===== src/rtl/pc_unit.sv =====
// Program-counter unit: branch/jump/mret redirect, trap entry with EPC/cause,
// BOOT/RUN/HALT sequencing and a retired-instruction counter.
module pc_unit #(
   parameter int              XLEN         = 64,
   parameter logic [XLEN-1:0] RESET_VECTOR = '0,
   parameter logic [XLEN-1:0] TRAP_VECTOR  = XLEN'('h100),
   parameter int              CNT_W        = 64
) (
   input  logic             clock,
   input  logic             reset,
   input  logic             stall,
   input  logic [2:0]       pc_src,
   input  logic [2:0]       branch_cond,
   input  logic             zero,
   input  logic             lt,
   input  logic             ltu,
   input  logic [XLEN-1:0]  imm,
   input  logic [XLEN-1:0]  alu_result,
   input  logic             trap_req,
   input  logic             halt_req,
   input  logic             resume,
   output logic [XLEN-1:0]  pc_current,
   output logic [XLEN-1:0]  pc_plus4,
   output logic             pc_valid,
   output logic [XLEN-1:0]  epc,
   output logic [1:0]       trap_cause,
   output logic [CNT_W-1:0] instret
);

   typedef enum logic [1:0] {BOOT, RUN, HALT} state_t;

   state_t          state;
   logic            taken;
   logic            redirect;
   logic            misaligned;
   logic [XLEN-1:0] target;

   assign pc_plus4 = pc_current + XLEN'(4);

   always_comb begin
      taken = zero;
      case (branch_cond)
         3'b001:  taken = !zero;
         3'b100:  taken = lt;
         3'b101:  taken = !lt;
         3'b110:  taken = ltu;
         3'b111:  taken = !ltu;
         default: taken = zero;
      endcase
   end

   always_comb begin
      redirect = 1'b0;
      target   = pc_plus4;
      case (pc_src)
         3'b001: begin
            redirect = taken;
            if (taken)
               target = pc_current + imm;
         end
         3'b010: begin
            redirect = 1'b1;
            target   = pc_current + imm;
         end
         3'b011: begin
            redirect = 1'b1;
            target   = {alu_result[XLEN-1:1], 1'b0};
         end
         3'b100: begin
            redirect = 1'b1;
            target   = epc;
         end
         default: begin
            redirect = 1'b0;
            target   = pc_plus4;
         end
      endcase
   end

   // Only a selected redirect can fault; the sequential path stays aligned.
   assign misaligned = redirect && (target[1:0] != 2'b00);

   always_ff @(posedge clock or posedge reset) begin
      if (reset) begin
         state      <= BOOT;
         pc_current <= RESET_VECTOR;
         pc_valid   <= 1'b0;
         epc        <= '0;
         trap_cause <= 2'b00;
         instret    <= '0;
      end else begin
         case (state)
            BOOT: begin
               state    <= RUN;
               pc_valid <= 1'b1;
            end
            RUN: begin
               if (trap_req || misaligned) begin
                  pc_current <= TRAP_VECTOR;
                  epc        <= pc_current;
                  trap_cause <= trap_req ? 2'b01 : 2'b10;
               end else if (!stall) begin
                  pc_current <= target;
                  instret    <= instret + CNT_W'(1);
                  if (halt_req) begin
                     state    <= HALT;
                     pc_valid <= 1'b0;
                  end
               end
            end
            HALT: begin
               if (trap_req) begin
                  pc_current <= TRAP_VECTOR;
                  epc        <= pc_current;
                  trap_cause <= 2'b01;
                  state      <= RUN;
                  pc_valid   <= 1'b1;
               end else if (resume) begin
                  state    <= RUN;
                  pc_valid <= 1'b1;
               end
            end
            default: begin
               state    <= BOOT;
               pc_valid <= 1'b0;
            end
         endcase
      end
   end

endmodule

===== config.mk =====
export PLATFORM = asap7
export DESIGN_NAME = pc_unit
export DESIGN_NICKNAME = d
export VERILOG_FILES = /design/src/rtl/pc_unit.sv
export SDC_FILE = /design/constraint.sdc
export NUM_CORES = 1
export LEC_CHECK = 0
export ABC_AREA = 1
export BUFFER_PORTS_ARGS = -buffer_cell BUFx2_ASAP7_75t_R
export CAP_MARGIN = 20
export CELL_PAD_IN_SITES_DETAIL_PLACEMENT = 2
export CELL_PAD_IN_SITES_GLOBAL_PLACEMENT = 2
export CORE_UTILIZATION = 39
export CORNER = WC
export CTS_CLUSTER_SIZE = 12
export DETAILED_ROUTE_END_ITERATION = 12
export PLACE_DENSITY_LB_ADDON = 0.1
export SYNTH_ARGS = -nofsm -noshare
export SYNTH_HDL_FRONTEND = slang
export SYNTH_SLANG_ARGS = --single-unit
export TNS_END_PERCENT = 20

===== constraint.sdc =====
# times in ps, capacitances in fF
create_clock -name clock -period 1420 [get_ports clock]
set_input_delay 0 -clock clock [delete_from_list [all_inputs] [get_ports clock]]
set_output_delay 0 -clock clock [all_outputs]
set_load 0.5 [all_outputs]

==> results of run 1 <==
-- logic make-up (layout without fill, tap and decap cells) --
family / Yosys count / after routing
and+or+nand+nor: 913 / 913
AOI/OAI and AO/OA: 731 / 731
buffers and inverters: 590 / 1135
xor gates and xnor gates: 200 / 200
DFF: 196 / 196
adders and majority gates: 22 / 22
other: 1 / 196
-- worst max path at each step --
stage,depth (start not counted),slack [ps],endpoint,start
detailed placement,11,455,instret[4],pc_src[0]
global route,12,507,pc_current[6],pc_src[0]
global placement,11,474,instret[12],pc_src[0]
finish,12,528,pc_current[6],pc_src[0]
floorplan,1,474,epc[0],reset
CTS,13,557,pc_current[39],pc_src[0]
-- stage by stage --
step	utilization (%)	power, W	cells	setup WS (ps)	instance area, um2
2_1_floorplan	-	0.000353	2848	474	317
3_3_place_gp	44.2	0.000414	3406	474	344
3_5_place_dp	44.2	0.000419	3406	455	344
4_1_cts	47.3	0.000571	3643	557	369
5_1_grt	47.4	0.000591	3651	507	369
6_report	47.4	0.000569	3651	528	369
-- power groups by stage --
stage                     combinational, W  sequential, W  clock, W
after floorplan                   0.000203       0.000150         0
after global placement            0.000256       0.000158         0
after detailed placement          0.000260       0.000159         0
after CTS                         0.000270       0.000157  0.000144
after global routing              0.000284       0.000159  0.000148
final                             0.000270       0.000157  0.000142
-- per-layer routing --
metal | global-route usage, % | routed length, um | vias up
M6 | 0 | 0 | 0
M5 | 3.03 | 351 | 0
M3 | 29.8 | 5350 | 1472
M7 | 0 | 0 | -
M4 | 4.09 | 998 | 312
M1 | - | - | 9712
M2 | 33.0 | 4260 | 15547
-- final cells by class --
cell class / instances / area [um2] / area share [%]
multi-input combinational: 1866 / 202 / 54.7
timing repair buffer: 636 / 47.0 / 12.7
tap: 258 / 7.52 / 2.04
clock buffer: 18 / 5.51 / 1.49
sequential: 196 / 74.3 / 20.1
inverter: 467 / 20.7 / 5.59
clock inverter: 14 / 3.88 / 1.05
tie: 196 / 8.57 / 2.32
-- Yosys cell counts (all sizes together), types with 25 or more instances --
| cell type | number | area [um2] |
|---|---|---|
| AND2 | 113 | 9.89 |
| NOR2 | 323 | 28.4 |
| DFFASRHQN | 196 | 74.3 |
| AO21 | 154 | 13.6 |
| AND3 | 77 | 6.74 |
| NAND3 | 41 | 6.71 |
| XOR2 | 170 | 27.3 |
| OAI21 | 285 | 33.2 |
| AO32 | 27 | 3.15 |
| INV | 467 | 20.6 |
| NAND2 | 295 | 26.0 |
| AND4 | 25 | 2.55 |
| AOI21 | 201 | 23.4 |
| XNOR2 | 30 | 4.81 |
| BUF | 123 | 11.1 |
-- timing repair --
action,4_1_cts,5_1_grt
hold endpoints to repair,113,10
hold buffers,205,8
endpoints found under the setup margin,0,0
-- flip-flops by register name (all words and copies together) (netlist names) --
signal / cells
epc: 64
instret: 64
pc_current: 64
state: 2
trap_cause: 2
-- worst max-delay path, cell delays in order --
cell	delay, ps
BUFx2	113
INVx1	54
AND3x1	52
OR3x1	58
OAI21x1	51
BUFx2	132
AOI21x1	94
NOR3x2	116
BUFx6f	107
OAI21x1	44
BUFx2	43
OAI21x1	11
==> reports/metrics.cfg, run 1 <==
[floorplan]
fp.dieW_um = 30.1
initial_core_util_pct = 39.5
fp-row-count = 103
die_h_um = 30.1
ioPinCount = 402
core_area_um2 = 779
dieArea_um2 = 906

[synth]
synth_compound_area_share_pct = 26.9
async_flop_share_pct = 100
synth_comb_area_leader = simple AND/OR/NAND/NOR gates
synthAdderAreaFrac_pct = 0.961
syn_avg_cell_area_um2 = 0.116
syn-cell-area_um2 = 308
yosys.area_share.xor_xnor_pct = 10.4
ys_ff_latch = 196
synth-simple-area-share_pct = 27.3
synth_ff_type = DFFASRHQNx1
yosysWarnings = 1
synth_cell_types = 42
syn_inst = 2653
synth-seq-area-share_pct = 24.1

[power_and_ir_drop]
p_switching_w = 0.000245
power.density_mw_per_mm2 = 1540
peakVddDrop_uv = 1020
pwr-share-seq_pct = 27.6
pwr-share-clk_pct = 25.0
combPwrFrac_pct = 47.4
p_int_w = 0.000319
leakagePower_nw = 4270
switching_share_pct = 43.1

[timing]
slew_headroom_pct = 15.3
slew_violations = 0
rsz0062_at_grt = no
hold_violations = 3
final.setup.tns_ps = 0
finalSetupViolCount = 0
period_minus_slack_ps = 892
period_share_pct = 62.8
fmax_ghz = 1.12
clock_skew_ps = 27.7
worstMarginPinSlew_ps = 271
whs_ps = -3.77

[global_routing]
grt_pass1_vias = 25859
grt_pass1_wl_um = 15800
grt-ovfl-total = 0
grt_start_max_net_pins = 74
track_usage_pct = 14.4

[clock_tree]
cts_setup_buffers = 0
tritoncts = built
clock_latency_ps = 140
h-tree-depth = 4
cts_root_buf = BUFx8
path_clk_slew_ps = 26
cts_buffer_depth = 2
cts_sinks = 196
numCtsBuffers = 17

[layout]
n_fill_cell = 5605
drive_gt1_share_pct = 31.4
final_common_cell = BUFx2
areaGrowthSynthToFinish_pct = 19.9
final_cell_mix = 622 x BUFx2, 453 x INVx1, 321 x NOR2x1, 292 x NAND2x1, 285 x OAI21x1
fin_nets = 3524
antenna_cells = 0

[worst_setup_path]
worstPathArrival_ps = 965
rr_endpoint = pc_current[6]
reg2reg_slack_ps = 597
r2r-start = pc_current[0]
reg2reg_depth = 11
cp-end-kind = flop
crit_path_start_kind = input pin
cp_max_fo = 73
crit_type = input pin to flop
crit_required_ps = 1493

[detailed_routing]
vias = 27043
drc = 0
vias_per_cell = 7.41
drt_first_pass_iters = 6
wl_um = 11000
drt_iter0_drc = 495
wl_per_cell_um = 3.00
ant_nets = 0

[flow_run]
cap_violations = 0

[placed_design]
dp_hpwl_um = 8740
gp_congestion = 0.602
io_buffers = 400

[outcome]
outcome = complete, but fails checks
violations = negative hold slack

[min_path]
worstHoldStart = imm[54]
hold_class = input pin to flop
hold_depth = 7
min_to = pc_current[54]

No activity file was read; power rests on OpenSTA's default activity.
==> inputs of run 2 (changes only) <==
--- a/config.mk
+++ b/config.mk
@@ -5,12 +5,12 @@
 export SDC_FILE = /design/constraint.sdc
 export NUM_CORES = 1
 export LEC_CHECK = 0
-export ABC_AREA = 1
+export ABC_AREA = 0
 export BUFFER_PORTS_ARGS = -buffer_cell BUFx2_ASAP7_75t_R
 export CAP_MARGIN = 20
 export CELL_PAD_IN_SITES_DETAIL_PLACEMENT = 2
 export CELL_PAD_IN_SITES_GLOBAL_PLACEMENT = 2
-export CORE_UTILIZATION = 39
+export CORE_UTILIZATION = 33
 export CORNER = WC
 export CTS_CLUSTER_SIZE = 12
 export DETAILED_ROUTE_END_ITERATION = 12
==> constraint.sdc (replaced) <==
# times in ps, capacitances in fF
create_clock -name clock -period 810 [get_ports clock]
set_input_delay 0 -clock clock [delete_from_list [all_inputs] [get_ports clock]]
set_output_delay 0 -clock clock [all_outputs]
set_load 0.5 [all_outputs]
==> reports/metrics.cfg, run 2 <==
[outcome]
outcome = complete, but fails checks
violations = negative setup slack

[synth]
syn-cell-area_um2 = 247
synth_compound_area_share_pct = 28.2
synthAdderAreaFrac_pct = 2.69
yosys.area_share.xor_xnor_pct = 14.0
netlist.area_leader.share_pct = 30.1
syn_inst = 1913
synth-seq-area-share_pct = 30.1
yosysMostFrequentCell = AO21x1
synth-simple-area-share_pct = 18.1
yosysTopAreaCell = DFFASRHQNx1
yosysWarnings = 1
synth_comb_area_leader = compound AO/OA/AOI/OAI gates
syn_avg_cell_area_um2 = 0.129
synth_ff_type = DFFASRHQNx1
synth_cell_types = 39
async_flop_share_pct = 100
synth_area_leaders = DFFASRHQNx1 30%, XNOR2x2 11%, AO21x1 9.5%
netlist_top_cells_count = 267 x AO21x1, 236 x INVx1, 196 x DFFASRHQNx1, 177 x XNOR2x2, 150 x AND2x2
ys_ff_latch = 196

[layout]
final_cell_mix = 628 x BUFx2, 266 x AO21x1, 234 x INVx1, 196 x DFFASRHQNx1, 196 x TIEHIx1
n_fill_cell = 4910
top_regs = epc: 64 flops, instret: 64 flops, pc_current: 64 flops
fin_cells = 2949
fin_nets = 2827
drive_gt1_share_pct = 50.5
antenna_cells = 0
areaGrowthSynthToFinish_pct = 26.8
stdcell_area_um2 = 313
final_common_cell = BUFx2

[floorplan]
dieArea_um2 = 862
fp.dieW_um = 29.4
core_area_um2 = 745
initial_core_util_pct = 33.1
ioPinCount = 402
die_h_um = 29.4
fp-row-count = 101

[detailed_routing]
drt_first_pass_iters = 4
wl_um = 9160
ant_nets = 0
vias = 22706
wl_per_cell_um = 3.11
drt_iter0_drc = 296
drc = 0
vias_per_cell = 7.70

[worst_setup_path]
crit_type = flop to output port
cp_max_fo = 3
worstPathArrival_ps = 915
cp-startpoint = pc_current[2]
cp-end-kind = output port
r2r-start = pc_current[2]
crit_required_ps = 810
crit_path_start_kind = flop

[placed_design]
placed_cells = 2772
io_buffers = 400
pre_cts_ws_ps = -36.8
gp_congestion = 0.586
dp_hpwl_um = 7220
placed_area_um2 = 293

[min_path]
hold_class = input pin to flop
worstHoldStart = stall

[global_routing]
grt_pass1_vias = 21402
track_usage_pct = 12.5
grt_pass1_wl_um = 13200
grt-ovfl-total = 0
grt_start_max_net_pins = 84

[power_and_ir_drop]
combPwrFrac_pct = 46.1
peakVddDrop_uv = 1700
p_int_w = 0.000535
p_total_w = 0.000867
switching_share_pct = 37.8
pwr-share-seq_pct = 25.6
power.density_mw_per_mm2 = 2770
pwr-share-clk_pct = 28.3
leakagePower_nw = 3800
p_switching_w = 0.000328

[timing]
finalSetupViolCount = 19
period_minus_slack_ps = 915
hold_violations = 0
rsz0062_at_grt = yes
slew_violations = 0
period_share_pct = 113
fmax_ghz = 1.09
worstMarginPinSlew_ps = 233
clock_skew_ps = 15.4
slew_headroom_pct = 27.2
layout_setup_ws_ps = -105

[clock_tree]
path_clk_slew_ps = 25
h-tree-depth = 4
clock_latency_ps = 127
cts_root_buf = BUFx8
tritoncts = built
numCtsBuffers = 17
cts_sinks = 196
cts_buffer_depth = 2

[flow_run]
cap_violations = 0

[run 2: path summary, 6_finish.rpt]
| check | to | slack, ps | cells past startpoint |
|---|---|---|---|
| min | pc_current[1] | 8 | 5 |
| min in group asynchronous | pc_current[58] | 22 | 6 |
| min reg2reg | trap_cause[0] | 104 | 2 |
| max in group asynchronous | epc[57] | 693 | 6 |
| max | pc_plus4[63] | -105 | 12 |
| max reg2reg | pc_current[63] | -46 | 12 |
[run 2: final cells by class]
type	instances	area, um2	share of cell area (%)
clock buffer	17	5.31	1.69
clock inverter	15	3.69	1.18
inverter	236	10.4	3.32
multi-input combinational	1388	156	49.7
sequential	196	74.3	23.7
tap	253	7.38	2.35
tie	196	8.57	2.74
timing repair buffer	648	48.0	15.3
[run 2: timing repair]
action | CTS | global route
hold buffers | 138 | 0
gates cloned | 0 | 0
pin swaps | 9 | 11
setup endpoints to repair | 24 | 34
setup buffers | 2 | 5
endpoints found under the hold margin | 139 | 0
[run 2: metrics by stage]
stage	setup TNS (ps)	hold slack [ps]	util [%]
after floorplan	-515	17.5	-
after global placement	-43.4	48.8	39.4
after detailed placement	-67.4	48.9	39.4
after CTS	-696	0.629	42.0
after global routing	-1103	4.08	42.0
final	-679	7.64	42.0
[run 2: power groups by stage]
stage	clock [W]	sequential (W)	combinational (W)
after floorplan	0	0.000227	0.000272
after global placement	0	0.000226	0.000384
after detailed placement	0	0.000226	0.000387
after CTS	0.000249	0.000222	0.000400
after global routing	0.000255	0.000224	0.000420
final	0.000245	0.000222	0.000400
[run 2: critical path, stage by stage, from the launching register on]
cell and delay (ps):
DFFASRHQNx1 94, OR5x1 88, OR4x1 80, OR4x1 75, OR3x1 62, OR4x1 76, OR4x1 70, OR3x1 53
OR3x1 57, OR2x2 43, XNOR2x1 34, BUFx3 32, BUFx6f 25
[run 2: routing by layer]
metal / vias to the layer above / track usage, % / wire length (um)
M7: - / 0 / 0
M6: 2 / 0 / 0
M5: 2 / 3.25 / 336
M4: 264 / 3.25 / 664
M3: 1096 / 26.4 / 4560
M2: 13246 / 28.0 / 3600
M1: 8096 / - / -
[run 2: kinds of logic (layout without fill, tap and decap cells)]
logic type	count (synthesis)	count (layout)
simple gates	490	490
xor+xnor	216	216
compound gates	632	632
flops	196	196
other cells	1	196
buf+inv	328	916
fa+ha+maj	50	50
==> inputs of run 3 (changes only) <==
--- a/config.mk
+++ b/config.mk
@@ -10,6 +10,7 @@
 export CAP_MARGIN = 20
 export CELL_PAD_IN_SITES_DETAIL_PLACEMENT = 2
 export CELL_PAD_IN_SITES_GLOBAL_PLACEMENT = 2
+export CORE_ASPECT_RATIO = 1.25
 export CORE_UTILIZATION = 33
 export CORNER = WC
 export CTS_CLUSTER_SIZE = 12
==> reports/metrics.cfg, run 3 (synthesized netlist as in run 2, its figures left out) <==
[floorplan]
core_area_um2 = 738
initial_core_util_pct = 33.5
die_h_um = 32.6
ioPinCount = 402
dieArea_um2 = 862
fp-row-count = 112
fp.dieW_um = 26.5

[worst_setup_path]
reg2reg_depth = 13
cp_cell_sequence = OR5x1 -> OR4x1 -> OR4x1 -> OR3x1 -> OR4x1 -> OR4x1 -> OR3x1 -> OR3x1 -> OR2x2 -> XNOR2x1 -> BUFx3 -> BUFx6f
r2r-start = pc_current[2]
cp-end-kind = output port
rr_endpoint = pc_current[61]
cp_max_fo = 2
slowest_delay_ps = 93
cp_common_cell = OR4x1
crit_path_top_delay_cell = DFFASRHQNx1
crit_required_ps = 810
path_buf_inv = 2
worstPathArrival_ps = 912
crit_type = flop to output port
crit_path_start_kind = flop
crit_family = simple AND/OR/NAND/NOR gates
reg2reg_slack_ps = -67
cp.depth = 12

[timing]
whs_ps = 7.84
finalSetupViolCount = 24
period_share_pct = 113
worstMarginPinSlew_ps = 223
layout_setup_ws_ps = -102
hold_violations = 0
period_minus_slack_ps = 912
rsz0062_at_grt = yes
fmax_ghz = 1.10
slew_violations = 0
slew_headroom_pct = 30.4
clock_skew_ps = 11.4

[detailed_routing]
vias_per_cell = 7.71
wl_per_cell_um = 3.17
ant_nets = 0
wl_um = 9220
drt_first_pass_iters = 4
vias = 22448
drt_iter0_drc = 394
drc = 0

[power_and_ir_drop]
leakagePower_nw = 3780
peakVddDrop_uv = 1450
combPwrFrac_pct = 46.6
p_switching_w = 0.000315
pwr-share-seq_pct = 26.0
switching_share_pct = 36.8
power.density_mw_per_mm2 = 2750
pwr-share-clk_pct = 27.4
p_int_w = 0.000537

[global_routing]
grt-ovfl-total = 0
grt_start_max_net_pins = 77
grt_pass1_vias = 21750
grt_pass1_wl_um = 13400
track_usage_pct = 12.6

[clock_tree]
clock_latency_ps = 125
h-tree-depth = 4
cts_sinks = 196
cts_buffer_depth = 2
numCtsBuffers = 17
cts_root_buf = BUFx8
tritoncts = built
path_clk_slew_ps = 23

[placed_design]
dp_hpwl_um = 7270
io_buffers = 400
gp_congestion = 0.623

[layout]
final_cell_mix = 616 x BUFx2, 266 x AO21x1, 233 x INVx1, 196 x DFFASRHQNx1, 196 x TIEHIx1
top_regs = epc: 64 flops, instret: 64 flops, pc_current: 64 flops
post-route-util_pct = 42.2
final_common_cell = BUFx2
antenna_cells = 0
drive_gt1_share_pct = 50.4
areaGrowthSynthToFinish_pct = 26.0
fin_nets = 2818

[min_path]
hold_class = input pin to flop
hold_depth = 4
min_to = pc_current[60]
worstHoldStart = imm[60]

[flow_run]
cap_violations = 0

[outcome]
outcome = complete, but fails checks
violations = negative setup slack

## run 3: stage by stage
stage,power (W),setup slack (ps),instance area (um2),TNS [ps],std cells
floorplan,0.000499,-126,256,-515,2108
global placement,0.000611,-29.3,293,-56.1,2746
detailed placement,0.000615,-38.3,293,-115,2746
CTS,0.000861,-109,311,-962,2907
global route,0.000889,-125,311,-1649,2910
finish,0.000856,-102,311,-1073,2910
## run 3: final cells by class
cell class / count / area (um2)
tie: 196 / 8.57
sequential: 196 / 74.3
timing repair buffer: 639 / 47.4
fill: 4858 / 427
inverter: 236 / 10.4
clock buffer: 20 / 5.79
clock inverter: 11 / 2.54
tap: 224 / 6.53
multi-input combinational: 1388 / 156
## run 3: timing repair
item,4_1_cts,5_1_grt
pin swaps,13,13
endpoints found under the setup margin,26,42
setup buffers,3,4
cloned,0,0
hold endpoints to repair,128,0
hold buffers,127,0
## run 3: tightest hold or removal path, delay by kind of cell
family / cells / cell delay, ps
AO/OA/AOI/OAI: 1 / 41
XOR/XNOR: 2 / 84
buffers and inverters: 1 / 27
## run 3: worst max path at each step
stage                   from              to  slack [ps]
4_1_cts        pc_current[2]    pc_plus4[63]        -109
5_1_grt        pc_current[2]    pc_plus4[61]        -125
3_3_place_gp   pc_current[6]  pc_current[63]         -29
6_report       pc_current[2]    pc_plus4[63]        -102
3_5_place_dp   pc_current[5]  pc_current[63]         -38
2_1_floorplan  pc_current[2]  pc_current[63]        -126
## run 3: routing by layer
metal | GRT usage (%) | up-vias | wire (um)
M7 | 0 | - | 2
M4 | 3.77 | 231 | 707
M1 | - | 8077 | -
M2 | 26.5 | 13007 | 3450
M6 | 0 | 6 | 0
M3 | 27.5 | 1121 | 4750
M5 | 3.23 | 6 | 307
## run 3: power groups by stage
stage / combinational [W] / clock [W] / sequential (W)
after floorplan: 0.000272 / 0 / 0.000227
after global placement: 0.000385 / 0 / 0.000226
after detailed placement: 0.000388 / 0 / 0.000226
after CTS: 0.000400 / 0.000238 / 0.000223
after global routing: 0.000419 / 0.000245 / 0.000224
final: 0.000399 / 0.000235 / 0.000223
